===== config.mk =====
export PLATFORM = ihp-sg13g2
export DESIGN_NAME = mem_arbiter
export DESIGN_NICKNAME = d
export VERILOG_FILES = /design/src/rtl/mem_arb_pkg.sv /design/src/rtl/mem_arbiter.sv
export SDC_FILE = /design/constraint.sdc
export NUM_CORES = 1
export LEC_CHECK = 0
export BUFFER_PORTS_ARGS = -buffer_cell sg13g2_buf_2
export CORE_ASPECT_RATIO = 1.2
export CORE_UTILIZATION = 35
export CTS_BUF_LIST = sg13g2_buf_8
export CTS_CLUSTER_SIZE = 8
export DETAILED_ROUTE_END_ITERATION = 10
export PLACE_DENSITY_LB_ADDON = 0.25
export SYNTH_ARGS = -nofsm -noshare
export SYNTH_HDL_FRONTEND = slang
export SYNTH_SLANG_ARGS = --single-unit

===== constraint.sdc =====
create_clock -name clk -period 1.1 [get_ports clk]
set_input_delay 0.11 -clock clk [delete_from_list [all_inputs] [get_ports clk]]
set_output_delay 0.11 -clock clk [all_outputs]
set_load 0.01 [all_outputs]

===== src/rtl/mem_arb_pkg.sv =====
// Shared definitions for the instruction-fetch / data memory arbiter.
package mem_arb_pkg;

   localparam int unsigned MAX_WAIT_DEFAULT = 4;
   localparam int unsigned WAIT_CNT_W       = 4;

   typedef enum logic [1:0] {
      GNT_NONE = 2'd0,
      GNT_IF   = 2'd1,
      GNT_D    = 2'd2
   } grant_t;

endpackage


===== src/rtl/mem_arbiter.sv =====
// Two-port (fetch/data) arbiter in front of a single-port synchronous memory.
// Data has priority; fetch wins once it has lost MAX_WAIT consecutive cycles.
module mem_arbiter
   import mem_arb_pkg::*;
#(
   parameter int unsigned ADDR_WIDTH = 10,
   parameter int unsigned DATA_WIDTH = 32,
   parameter int unsigned MAX_WAIT   = MAX_WAIT_DEFAULT
) (
   input  logic                  clk,
   input  logic                  reset,
   input  logic                  if_req_valid,
   output logic                  if_req_ready,
   input  logic [ADDR_WIDTH-1:0] if_addr,
   output logic                  if_rsp_valid,
   output logic [DATA_WIDTH-1:0] if_rdata,
   input  logic                  d_req_valid,
   output logic                  d_req_ready,
   input  logic                  d_we,
   input  logic [ADDR_WIDTH-1:0] d_addr,
   input  logic [DATA_WIDTH-1:0] d_wdata,
   output logic                  d_rsp_valid,
   output logic [DATA_WIDTH-1:0] d_rdata,
   output logic                  mem_we,
   output logic [ADDR_WIDTH-1:0] mem_addr,
   output logic [DATA_WIDTH-1:0] mem_wdata,
   input  logic [DATA_WIDTH-1:0] mem_rdata
);

   localparam logic [WAIT_CNT_W-1:0] MAX_WAIT_CNT = WAIT_CNT_W'(MAX_WAIT);

   grant_t                grant_c;
   grant_t                tag_q;
   logic [WAIT_CNT_W-1:0] if_wait_cnt_q;
   logic [WAIT_CNT_W-1:0] if_wait_cnt_d;

   // Grant decision; held off entirely while reset is asserted
   always_comb begin
      grant_c = GNT_NONE;
      if (!reset) begin
         if (if_req_valid && (!d_req_valid || (if_wait_cnt_q == MAX_WAIT_CNT))) begin
            grant_c = GNT_IF;
         end else if (d_req_valid) begin
            grant_c = GNT_D;
         end
      end
   end

   // Consecutive-loss counter for the fetch port, saturating at MAX_WAIT
   always_comb begin
      if_wait_cnt_d = if_wait_cnt_q;
      if (!if_req_valid || (grant_c == GNT_IF)) begin
         if_wait_cnt_d = '0;
      end else if (if_wait_cnt_q < MAX_WAIT_CNT) begin
         if_wait_cnt_d = if_wait_cnt_q + WAIT_CNT_W'(1);
      end
   end

   // Tag of the access in flight; selects which port sees the read data
   always_ff @(posedge clk or posedge reset) begin
      if (reset) begin
         tag_q         <= GNT_NONE;
         if_wait_cnt_q <= '0;
      end else begin
         tag_q         <= grant_c;
         if_wait_cnt_q <= if_wait_cnt_d;
      end
   end

   assign if_req_ready = (grant_c == GNT_IF);
   assign d_req_ready  = (grant_c == GNT_D);

   assign mem_addr  = (grant_c == GNT_D) ? d_addr : if_addr;
   assign mem_we    = (grant_c == GNT_D) && d_we;
   assign mem_wdata = (grant_c == GNT_D) ? d_wdata : '0;

   assign if_rsp_valid = (tag_q == GNT_IF);
   assign d_rsp_valid  = (tag_q == GNT_D);
   assign if_rdata     = mem_rdata;
   assign d_rdata      = mem_rdata;

endmodule


==> results of run 1 <==
## cells by family after synthesis
logic type	after synthesis	synth area share (%)
buffers and inverters	119	36.65
AND/OR/NAND/NOR	88	37.35
AO/OA/AOI/OAI	28	12.81
flip-flops	6	12.58
XOR/XNOR	1	0.6211
## metal layers
layer   GRT usage [%]  vias to the layer above  part of all wire (%)
Metal3          8.742                       46                    35
Metal5              0                        -                     0
Metal2          19.22                      731                    62
Metal4         0.3901                        0                   2.3
Metal1              -                      863                     -
## worst max-delay path by stage
| stage | from | to | slack (ns) | depth (start not counted) |
|---|---|---|---|---|
| 2_1_floorplan | if_wait_cnt_q[2]$_DFFE_PP0P_ | tag_q[0]$_DFF_PP0_ | 0.26 | 4 |
| 3_3_place_gp | if_wait_cnt_q[2]$_DFFE_PP0P_ | mem_wdata[12] | 0.11 | 5 |
| 3_5_place_dp | reset | mem_wdata[14] | 0.03 | 7 |
| 4_1_cts | if_wait_cnt_q[2]$_DFFE_PP0P_ | mem_addr[3] | 0.0008 | 5 |
| 5_1_grt | if_wait_cnt_q[3]$_DFFE_PP0P_ | mem_addr[9] | -0.04 | 7 |
| 6_report | if_wait_cnt_q[3]$_DFFE_PP0P_ | mem_addr[3] | 0.02 | 6 |
## cell type report
cell class / instances / share of cell area [%]
multi-input cells: 117 / 42.14
repair buffers: 141 / 40.36
inverters: 37 / 6.187
flip-flops and latches: 6 / 9.142
clock buffers: 3 / 2.174
## where the power goes
part | internal [uW] | switching, uW
registers | 316 | 8.74
logic | 197 | 196
clock network | 200 | 63.6
total | 713 | 268
## sequential cells by signal, indices dropped and copies added, names as in the netlist
signal	flops
if_wait_cnt_q	4
tag_q	2
## metrics by stage
stage | area (um2) | utilization (%) | hold WS, ns | worst slack, ns | TNS (ns)
floorplan | 2337 | - | 0.2416 | 0.2646 | 0
global placement | 2818 | 43.85 | 0.2201 | 0.1066 | 0
detailed placement | 2825 | 43.96 | 0.2201 | 0.03327 | 0
CTS | 2907 | 45.23 | 0.1749 | 0.0007565 | 0
global route | 3255 | 50.65 | 0.1850 | -0.03746 | -0.4788
finish | 3255 | 50.65 | 0.1845 | 0.01950 | 0
## what timing repair did
action	CTS	global route
setup buffers	0	10
hold buffers	0	0
cloned	0	0
endpoints found under the setup margin	32	42
pin swaps	0	3
gates resized for setup	7	43
## layout by cell type (no fill, tap or decap)
cell and n:
buf_2 111, inv_1 37, a21o_1 12, nor2_1 1, nor2b_2 1, dfrbpq_2 2
nor3_1 9, nor2_2 2, nor2b_1 4, nand4_1 20, buf_4 1, nand2_2 1
a22oi_1 1, nor3_2 25, xnor2_1 1, dfrbpq_1 4, o21ai_1 10, buf_1 24
and3_2 1, nand2_1 3, buf_8 8, nand3_1 11, a21oi_1 5, nand3b_1 10
## critical path: stages, from the launching register on
cell	delay [ns]
dfrbpq_1	0.20
nor2_2	0.09
buf_2	0.10
buf_2	0.11
a21o_1	0.11
nand4_1	0.11
buf_2	0.12
==> flow_summary_export.csv, run 1 <==
group,metric,value,unit
setup_path,rr_worst_depth,4,
hold_path,hold_path_class,"primary input to flop",
detailed_routing,routed-via-count,1640,
sta,timing.fmax,925.5,MHz
pwr,power_density,301.6,nW/um2
pwr,ir_drop,0.001452,V
sta,setup_viol,0,
place,dp.cells,291,
detailed_routing,drt-metal2-wl,4451,um
clock_network,cts_tree,"built",
grt,grt_pass1_wl,10230,um
detailed_routing,drt_pass1_iterations,4,
synthesis,synth_area,2337,um2
synthesis,synth_top_area_share,23.60,%
cells_and_area,drive_above_1_share,50.00,%
cells_and_area,area_delta_synth_final,39.29,%
sta,slew_violations,0,
synthesis,syn-num-nets,331,
grt,antenna_found_initial,0,
floorplanning,ios,200,
cells_and_area,insertedDiodeCount,0,
clock_network,htree_levels,1,
floorplanning,die_area,13650,um2
synthesis,synth.most_common_cell,"buf_1",
clock_network,numCtsBuffers,3,
run_status,status,"complete, no violations",
cells_and_area,nFillCells,428,
cells_and_area,stdcell_count,304,
detailed_routing,detail_route.vias_per_cell,5.395,
cells_and_area,final-seq-area,297.6,um2
sta,finalHoldViolCount,0,
pwr,total_power,981.7,uW
cells_and_area,nets,395,
synthesis,ys_types,22,
setup_path,r2r_slack,0.25,ns
place,dp_hpwl,5816,um
hold_path,holdPathEnd,"tag_q[0]$_DFF_PP0_",
detailed_routing,ant_nets,0,
sta,layout_min_cycle_time,1.080,ns
synthesis,yosysWarnings,1,
place,io_buffers,103,
pwr,leakagePower,0.2118,uW
synthesis,ys.flop_type,"dfrbpq_1",
synthesis,synth-seq-cells,6,
sta,drv_fanout,0,
detailed_routing,drcViolationCount,0,
synthesis,yosysSeqAreaShare,12.58,%
setup_path,cp.arrival,0.97,ns
setup_path,crit_type,"flop to output pin",
synthesis,syn_area_per_cell,9.657,um2
detailed_routing,drt_iter0_drc,70,
detailed_routing,finalWirelength,7143,um
clock_network,clk_pin_slew,0.02,ns
detailed_routing,dr_wl_metal4,165,um
grt,track_usage,6.706,%
floorplanning,die_h,124.5,um
clock_network,root_buffer,"buf_8",
floorplanning,start_util,36.36,%
setup_path,crit_path_end_kind,"output pin",
clock_network,clk_latency,0.12,ns
sta,relSlewSlack,90.94,%
floorplanning,core_area,6427,um2
synthesis,synth_commonest_cells,"buf_1, inv_1, nor3_1",
grt,grt_pass1_vias,1568,
clock_network,cts.sinks,6,
place,place_congestion,0.5519,
cells_and_area,multiInputGateArea,1372,um2
floorplanning,rows,23,
sta,layout_worst_path_cycle_share,98.23,%
synthesis,postSynthCellCount,242,
setup_path,crit_fanout,7,
sta,tightest_slew,0.2271,ns
floorplanning,tap_cells,0,
clock_network,clock_path_buffers,2,
hold_path,hold_start,"reset",
sta,rsz0062_at_grt,"true",
detailed_routing,wl_metal3,2526,um
synthesis,synthTopCellsByArea,"buf_1, nor3_1, dfrbpq_1",
detailed_routing,wl_per_cell,23.50,um
sta,fin_skew,0.0004763,ns
flow_run,maxCapViolCount,0,
grt,grt_overflow,0,
setup_path,worstReg2RegEnd,"tag_q[1]$_DFF_PP0_",
setup_path,critical_path_required,0.99,ns
grt,grt_max_degree,9,
hold_path,holdPathStages,2,
synthesis,synth_top_area_cell,"buf_1",
floorplanning,die_w,109.6,um
setup_path,reg2reg_from,"if_wait_cnt_q[2]$_DFFE_PP0P_",
setup_path,cp-start-kind,"flop",
Power figures use the tool's default switching activity.
==> run 2, diff against run 1 <==
Settings changed: CORE_UTILIZATION 35 to 38.
Clock period 1.1 ns to 1.25 ns, I/O delays scaled along.
==> run 2 against run 1 <==
  * Sequential share of layout area increased by 0.95 points
  * Clock power down 12%
  * Count of clock-buffer cells in the layout did not move
  * Critical endpoint is now mem_wdata[4]
  * Highest routed layer is now Metal5
==> flow_summary_export.csv, run 2 (same netlist as run 1, synthesis figures left out) <==
group,metric,value,unit
setup_path,worstReg2RegEnd,"if_wait_cnt_q[1]$_DFFE_PP0P_",
setup_path,cp.arrival,1.01,ns
sta,setup_tns,0,ns
clock_network,clock_path_buffers,2,
hold_path,holdPathEnd,"d_rdata[15]",
cells_and_area,area_delta_synth_final,24.69,%
detailed_routing,drcViolationCount,0,
clock_network,cts_setup_buffers,0,
clock_network,clk_pin_slew,0.02,ns
setup_path,rr_worst_depth,5,
grt,grtUsagemetal2,19.83,%
detailed_routing,dr_wl_metal4,126,um
clock_network,root_buffer,"buf_8",
cells_and_area,postLayoutCoreUtil,49.32,%
cells_and_area,final-seq-area,293.9,um2
floorplanning,core_area,5908,um2
clock_network,clk_latency,0.12,ns
sta,drv_fanout,0,
sta,layout_worst_path_cycle_share,90.80,%
floorplanning,ios,200,
hold_path,hold_path_class,"primary input to output pin",
clock_network,numCtsBuffers,3,
cells_and_area,largest_registers,"if_wait_cnt_q: 4 flops, tag_q: 2 flops",
place,io_buffers,103,
grt,grt_util_metal4,0.4930,%
detailed_routing,detail_route.vias_per_cell,5.180,
sta,setup_viol,0,
sta,fin_skew,0.00008729,ns
pwr,ir_drop,0.002231,V
cells_and_area,drive_above_1_share,39.12,%
detailed_routing,drt_pass1_iterations,4,
clock_network,cts_hold_buf,0,
hold_path,hold_start,"mem_rdata[15]",
detailed_routing,ant_nets,0,
setup_path,crit_path_end_kind,"output pin",
grt,grt_pass1_wl,10310,um
cells_and_area,nets,385,
floorplanning,die_h,120.9,um
grt,grt_use_metal3,10.02,%
cells_and_area,insertedDiodeCount,0,
clock_network,cts_tree,"built",
sta,rsz0062_at_grt,"false",
grt,grt_pass1_vias,1614,
pwr,power_density,283.5,nW/um2
sta,relSlewSlack,92.59,%
cells_and_area,multiInputGateArea,1187,um2
cells_and_area,regMostFlops,"if_wait_cnt_q",
sta,layout_min_cycle_time,1.135,ns
flow_run,maxCapViolCount,0,
grt,grt_max_degree,9,
grt,antenna_found_initial,0,
grt,grt_overflow,0,
detailed_routing,wl_per_cell,23.36,um
sta,finalHoldViolCount,0,
floorplanning,die_w,106.6,um
run_status,status,"complete, no violations",
detailed_routing,routed-via-count,1523,
setup_path,r2r_slack,0.34,ns
cells_and_area,nFillCells,405,
cells_and_area,layout_commonest_cell,"buf_2",
place,postPlaceCellArea,2841,um2
floorplanning,tap_cells,0,
setup_path,cp-start-kind,"flop",
cells_and_area,mostFrequentLayoutCells,"buf_2, inv_1, nor3_1",
grt,top_usage_layer,"Metal2",
pwr,total_power,826.1,uW
detailed_routing,wl_metal3,2451,um
floorplanning,start_util,39.56,%
detailed_routing,finalWirelength,6867,um
clock_network,htree_levels,1,
setup_path,crit_type,"flop to output pin",
detailed_routing,drt-metal2-wl,4288,um
place,place_congestion,0.5838,
cells_and_area,largest_register_ffs,4,
floorplanning,rows,22,
setup_path,reg2reg_from,"if_wait_cnt_q[1]$_DFFE_PP0P_",
pwr,leakagePower,0.1976,uW
floorplanning,die_area,12890,um2
clock_network,cts.sinks,6,
detailed_routing,drt_iter0_drc,73,
grt,track_usage,7.279,%
hold_path,holdPathStages,0,
setup_path,critical_path_required,1.12,ns
sta,tightest_slew,0.1859,ns
setup_path,crit_fanout,8,
place,dp_hpwl,5900,um
sta,timing.fmax,881.1,MHz
cells_and_area,design_area,2914,um2
sta,slew_violations,0,
## run 2: worst max path at each step
stage,start,to,slack [ns],cells after the start
floorplan,if_wait_cnt_q[2]$_DFFE_PP0P_,tag_q[0]$_DFF_PP0_,0.41,4
global placement,if_wait_cnt_q[2]$_DFFE_PP0P_,mem_wdata[10],0.23,5
detailed placement,if_wait_cnt_q[2]$_DFFE_PP0P_,mem_wdata[5],0.20,5
CTS,if_wait_cnt_q[2]$_DFFE_PP0P_,mem_wdata[5],0.07,5
global route,if_wait_cnt_q[2]$_DFFE_PP0P_,if_req_ready,0.02,5
finish,if_wait_cnt_q[2]$_DFFE_PP0P_,mem_wdata[4],0.11,5
## run 2: cell type report
class | count | share of cell area, %
sequential | 6 | 10.09
clock buffer | 3 | 2.428
inverter | 37 | 6.912
multi-input combinational | 117 | 40.72
timing repair buffer | 131 | 39.85
## run 2: layer usage
metal | share of wire, % | up-vias
Metal2 | 62 | 647
Metal5 | 0.015 | -
Metal4 | 1.8 | 2
Metal3 | 36 | 30
Metal1 | - | 844
## run 2: worst max-delay path: stages, from the launching register on
cell and delay (ns):
dfrbpq_1 0.19, nor2b_2 0.15, and3_2 0.23, buf_1 0.17
nor3_1 0.07, buf_2 0.09
## run 2: repair_timing
item / 4_1_cts / 5_1_grt
setup endpoints to repair: 0 / 10
endpoints found under the hold margin: 0 / 0
gates resized for setup: 0 / 2
## run 2: power breakdown
group	switching [uW]	internal (uW)
clock	55.6	176
combinational	155	155
sequential	7.71	277
## run 2: metrics by stage
stage | cells | worst slack [ns] | hold WS, ns
floorplan | 242 | 0.4146 | 0.2566
global placement | 291 | 0.2272 | 0.2501
detailed placement | 291 | 0.2038 | 0.2501
CTS | 294 | 0.06896 | 0.2501
global route | 294 | 0.01987 | 0.2501
finish | 294 | 0.1150 | 0.2500
==> run 3, diff against run 2 <==
Settings changed: CTS_CLUSTER_SIZE 8 to not set, PLACE_DENSITY set to 0.9, PLACE_DENSITY_LB_ADDON 0.25 to not set.
==> run 3 against run 2 <==
  * Worst setup slack got worse by 0.041 ns
  * Register-to-register slack about the same
  * Maximum frequency decreased by 3.5%
==> flow_summary_export.csv, run 3 (same netlist as run 1, synthesis figures left out) <==
group,metric,value,unit
run_status,status,"complete, no violations",
place,place_congestion,0.5490,
floorplanning,start_util,39.56,%
floorplanning,core_area,5908,um2
detailed_routing,drcViolationCount,0,
sta,drv_fanout,0,
setup_path,crit_path_end_kind,"output pin",
setup_path,cp-start-kind,"flop",
cells_and_area,nets,387,
cells_and_area,drive_above_1_share,39.19,%
grt,antenna_found_initial,0,
floorplanning,tap_cells,0,
clock_network,cts.sinks,6,
cells_and_area,largest_registers,"if_wait_cnt_q: 4 flops, tag_q: 2 flops",
clock_network,root_buffer,"buf_8",
setup_path,critPathMaxStageDelay,0.19,ns
pwr,power_density,284.1,nW/um2
flow_run,maxCapViolCount,0,
clock_network,clk_latency,0.12,ns
floorplanning,rows,22,
hold_path,holdPathStages,0,
sta,fin_skew,0.0008688,ns
cells_and_area,area_delta_synth_final,25.62,%
sta,worst_slack,0.07438,ns
sta,setup_tns,0,ns
detailed_routing,ant_nets,0,
cells_and_area,regMostFlops,"if_wait_cnt_q",
clock_network,clk_pin_slew,0.02,ns
detailed_routing,finalWirelength,6979,um
detailed_routing,drt_pass1_iterations,4,
setup_path,path_cells,"nor2b_2 -> buf_2 -> buf_4 -> a21o_1 -> nand4_1 -> buf_2",
sta,timing.fmax,850.6,MHz
place,dp_hpwl,5966,um
setup_path,crit_fanout,8,
setup_path,cp.arrival,1.05,ns
grt,grt_pass1_vias,1520,
hold_path,hold_start,"mem_rdata[28]",
detailed_routing,routed-via-count,1669,
setup_path,reg2reg_from,"if_wait_cnt_q[3]$_DFFE_PP0P_",
detailed_routing,drt_iter0_drc,124,
sta,finalHoldWorstSlack,0.2500,ns
sta,setup_viol,0,
sta,layout_worst_path_cycle_share,94.05,%
setup_path,crit_top_cell,"buf_2",
setup_path,critical_path_required,1.12,ns
sta,slew_violations,0,
cells_and_area,insertedDiodeCount,0,
sta,rsz0062_at_grt,"false",
place,place_ws,0.1453,ns
cells_and_area,mostFrequentLayoutCells,"buf_2, inv_1, nor3_1",
pwr,leakagePower,0.2056,uW
detailed_routing,wl_metal3,2419,um
pwr,total_power,834.1,uW
clock_network,cts_tree,"built",
clock_network,numCtsBuffers,3,
cells_and_area,layout_commonest_cell,"buf_2",
setup_path,crit_slowest_cell,"dfrbpq_1",
clock_network,clock_path_buffers,2,
detailed_routing,highest_layer,"Metal4",
cells_and_area,largest_register_ffs,4,
floorplanning,die_area,12890,um2
grt,grt_overflow,0,
sta,tightest_slew,0.1734,ns
grt,grt_max_degree,9,
place,io_buffers,103,
detailed_routing,detail_route.vias_per_cell,5.639,
clock_network,cts_hold_buf,0,
pwr,ir_drop,0.001139,V
floorplanning,die_h,120.9,um
cells_and_area,postLayoutCoreUtil,49.69,%
detailed_routing,wl_per_cell,23.58,um
sta,finalHoldViolCount,0,
setup_path,rr_worst_depth,4,
clock_network,htree_levels,1,
setup_path,worstReg2RegEnd,"tag_q[1]$_DFF_PP0_",
detailed_routing,dr_wl_metal4,421,um
grt,grt_pass1_wl,10170,um
sta,relSlewSlack,93.09,%
floorplanning,die_w,106.6,um
setup_path,crit_type,"flop to output pin",
grt,track_usage,7.064,%
detailed_routing,drt-metal2-wl,4137,um
sta,layout_min_cycle_time,1.176,ns
floorplanning,ios,200,
setup_path,r2r_slack,0.34,ns
hold_path,holdPathEnd,"d_rdata[28]",
hold_path,hold_path_class,"primary input to output pin",
[run 3: what timing repair did]
action | 4_1_cts | 5_1_grt
setup endpoints to repair | 0 | 34
setup buffers | 0 | 3
gates resized for setup | 0 | 3
[run 3: power breakdown]
part           switching [uW]  internal [uW]
Combinational             159            157
Sequential               7.49            277
Clock                    57.8            176
[run 3: worst max path at each step]
stage / from / to / depth (start not counted)
4_1_cts: if_wait_cnt_q[2]$_DFFE_PP0P_ / mem_wdata[4] / 5
3_3_place_gp: if_wait_cnt_q[2]$_DFFE_PP0P_ / mem_addr[2] / 6
5_1_grt: if_wait_cnt_q[3]$_DFFE_PP0P_ / mem_wdata[4] / 5
2_1_floorplan: if_wait_cnt_q[2]$_DFFE_PP0P_ / tag_q[0]$_DFF_PP0_ / 4
6_report: if_wait_cnt_q[2]$_DFFE_PP0P_ / mem_addr[2] / 6
3_5_place_dp: if_wait_cnt_q[2]$_DFFE_PP0P_ / mem_wdata[4] / 5
[run 3: layout make-up]
cell class / instances / area [um2]
fill: 362 / 2972
multi-input combinational: 117 / 1187
timing repair buffer: 133 / 1183
sequential: 6 / 293.9
inverter: 37 / 201.4
clock buffer: 3 / 70.76
[run 3: stage by stage]
step / cells / area, um2
6_report: 296 / 2936
3_5_place_dp: 290 / 2829
2_1_floorplan: 242 / 2337
4_1_cts: 293 / 2899
5_1_grt: 296 / 2936
3_3_place_gp: 290 / 2829
[run 3: worst max-delay path, delay by kind of cell (launching register included)]
| family | cells | cell delay [ns] |
|---|---|---|
| compound gates | 1 | 0.11 |
| simple gates | 2 | 0.24 |
| flops | 1 | 0.19 |
| buf+inv | 3 | 0.39 |
[run 3: per-layer routing]
metal | track usage (%) | vias to the layer above
Metal1 | - | 851
Metal4 | 0.4551 | 0
Metal2 | 20.33 | 725
Metal3 | 8.922 | 93
Metal5 | 0 | -
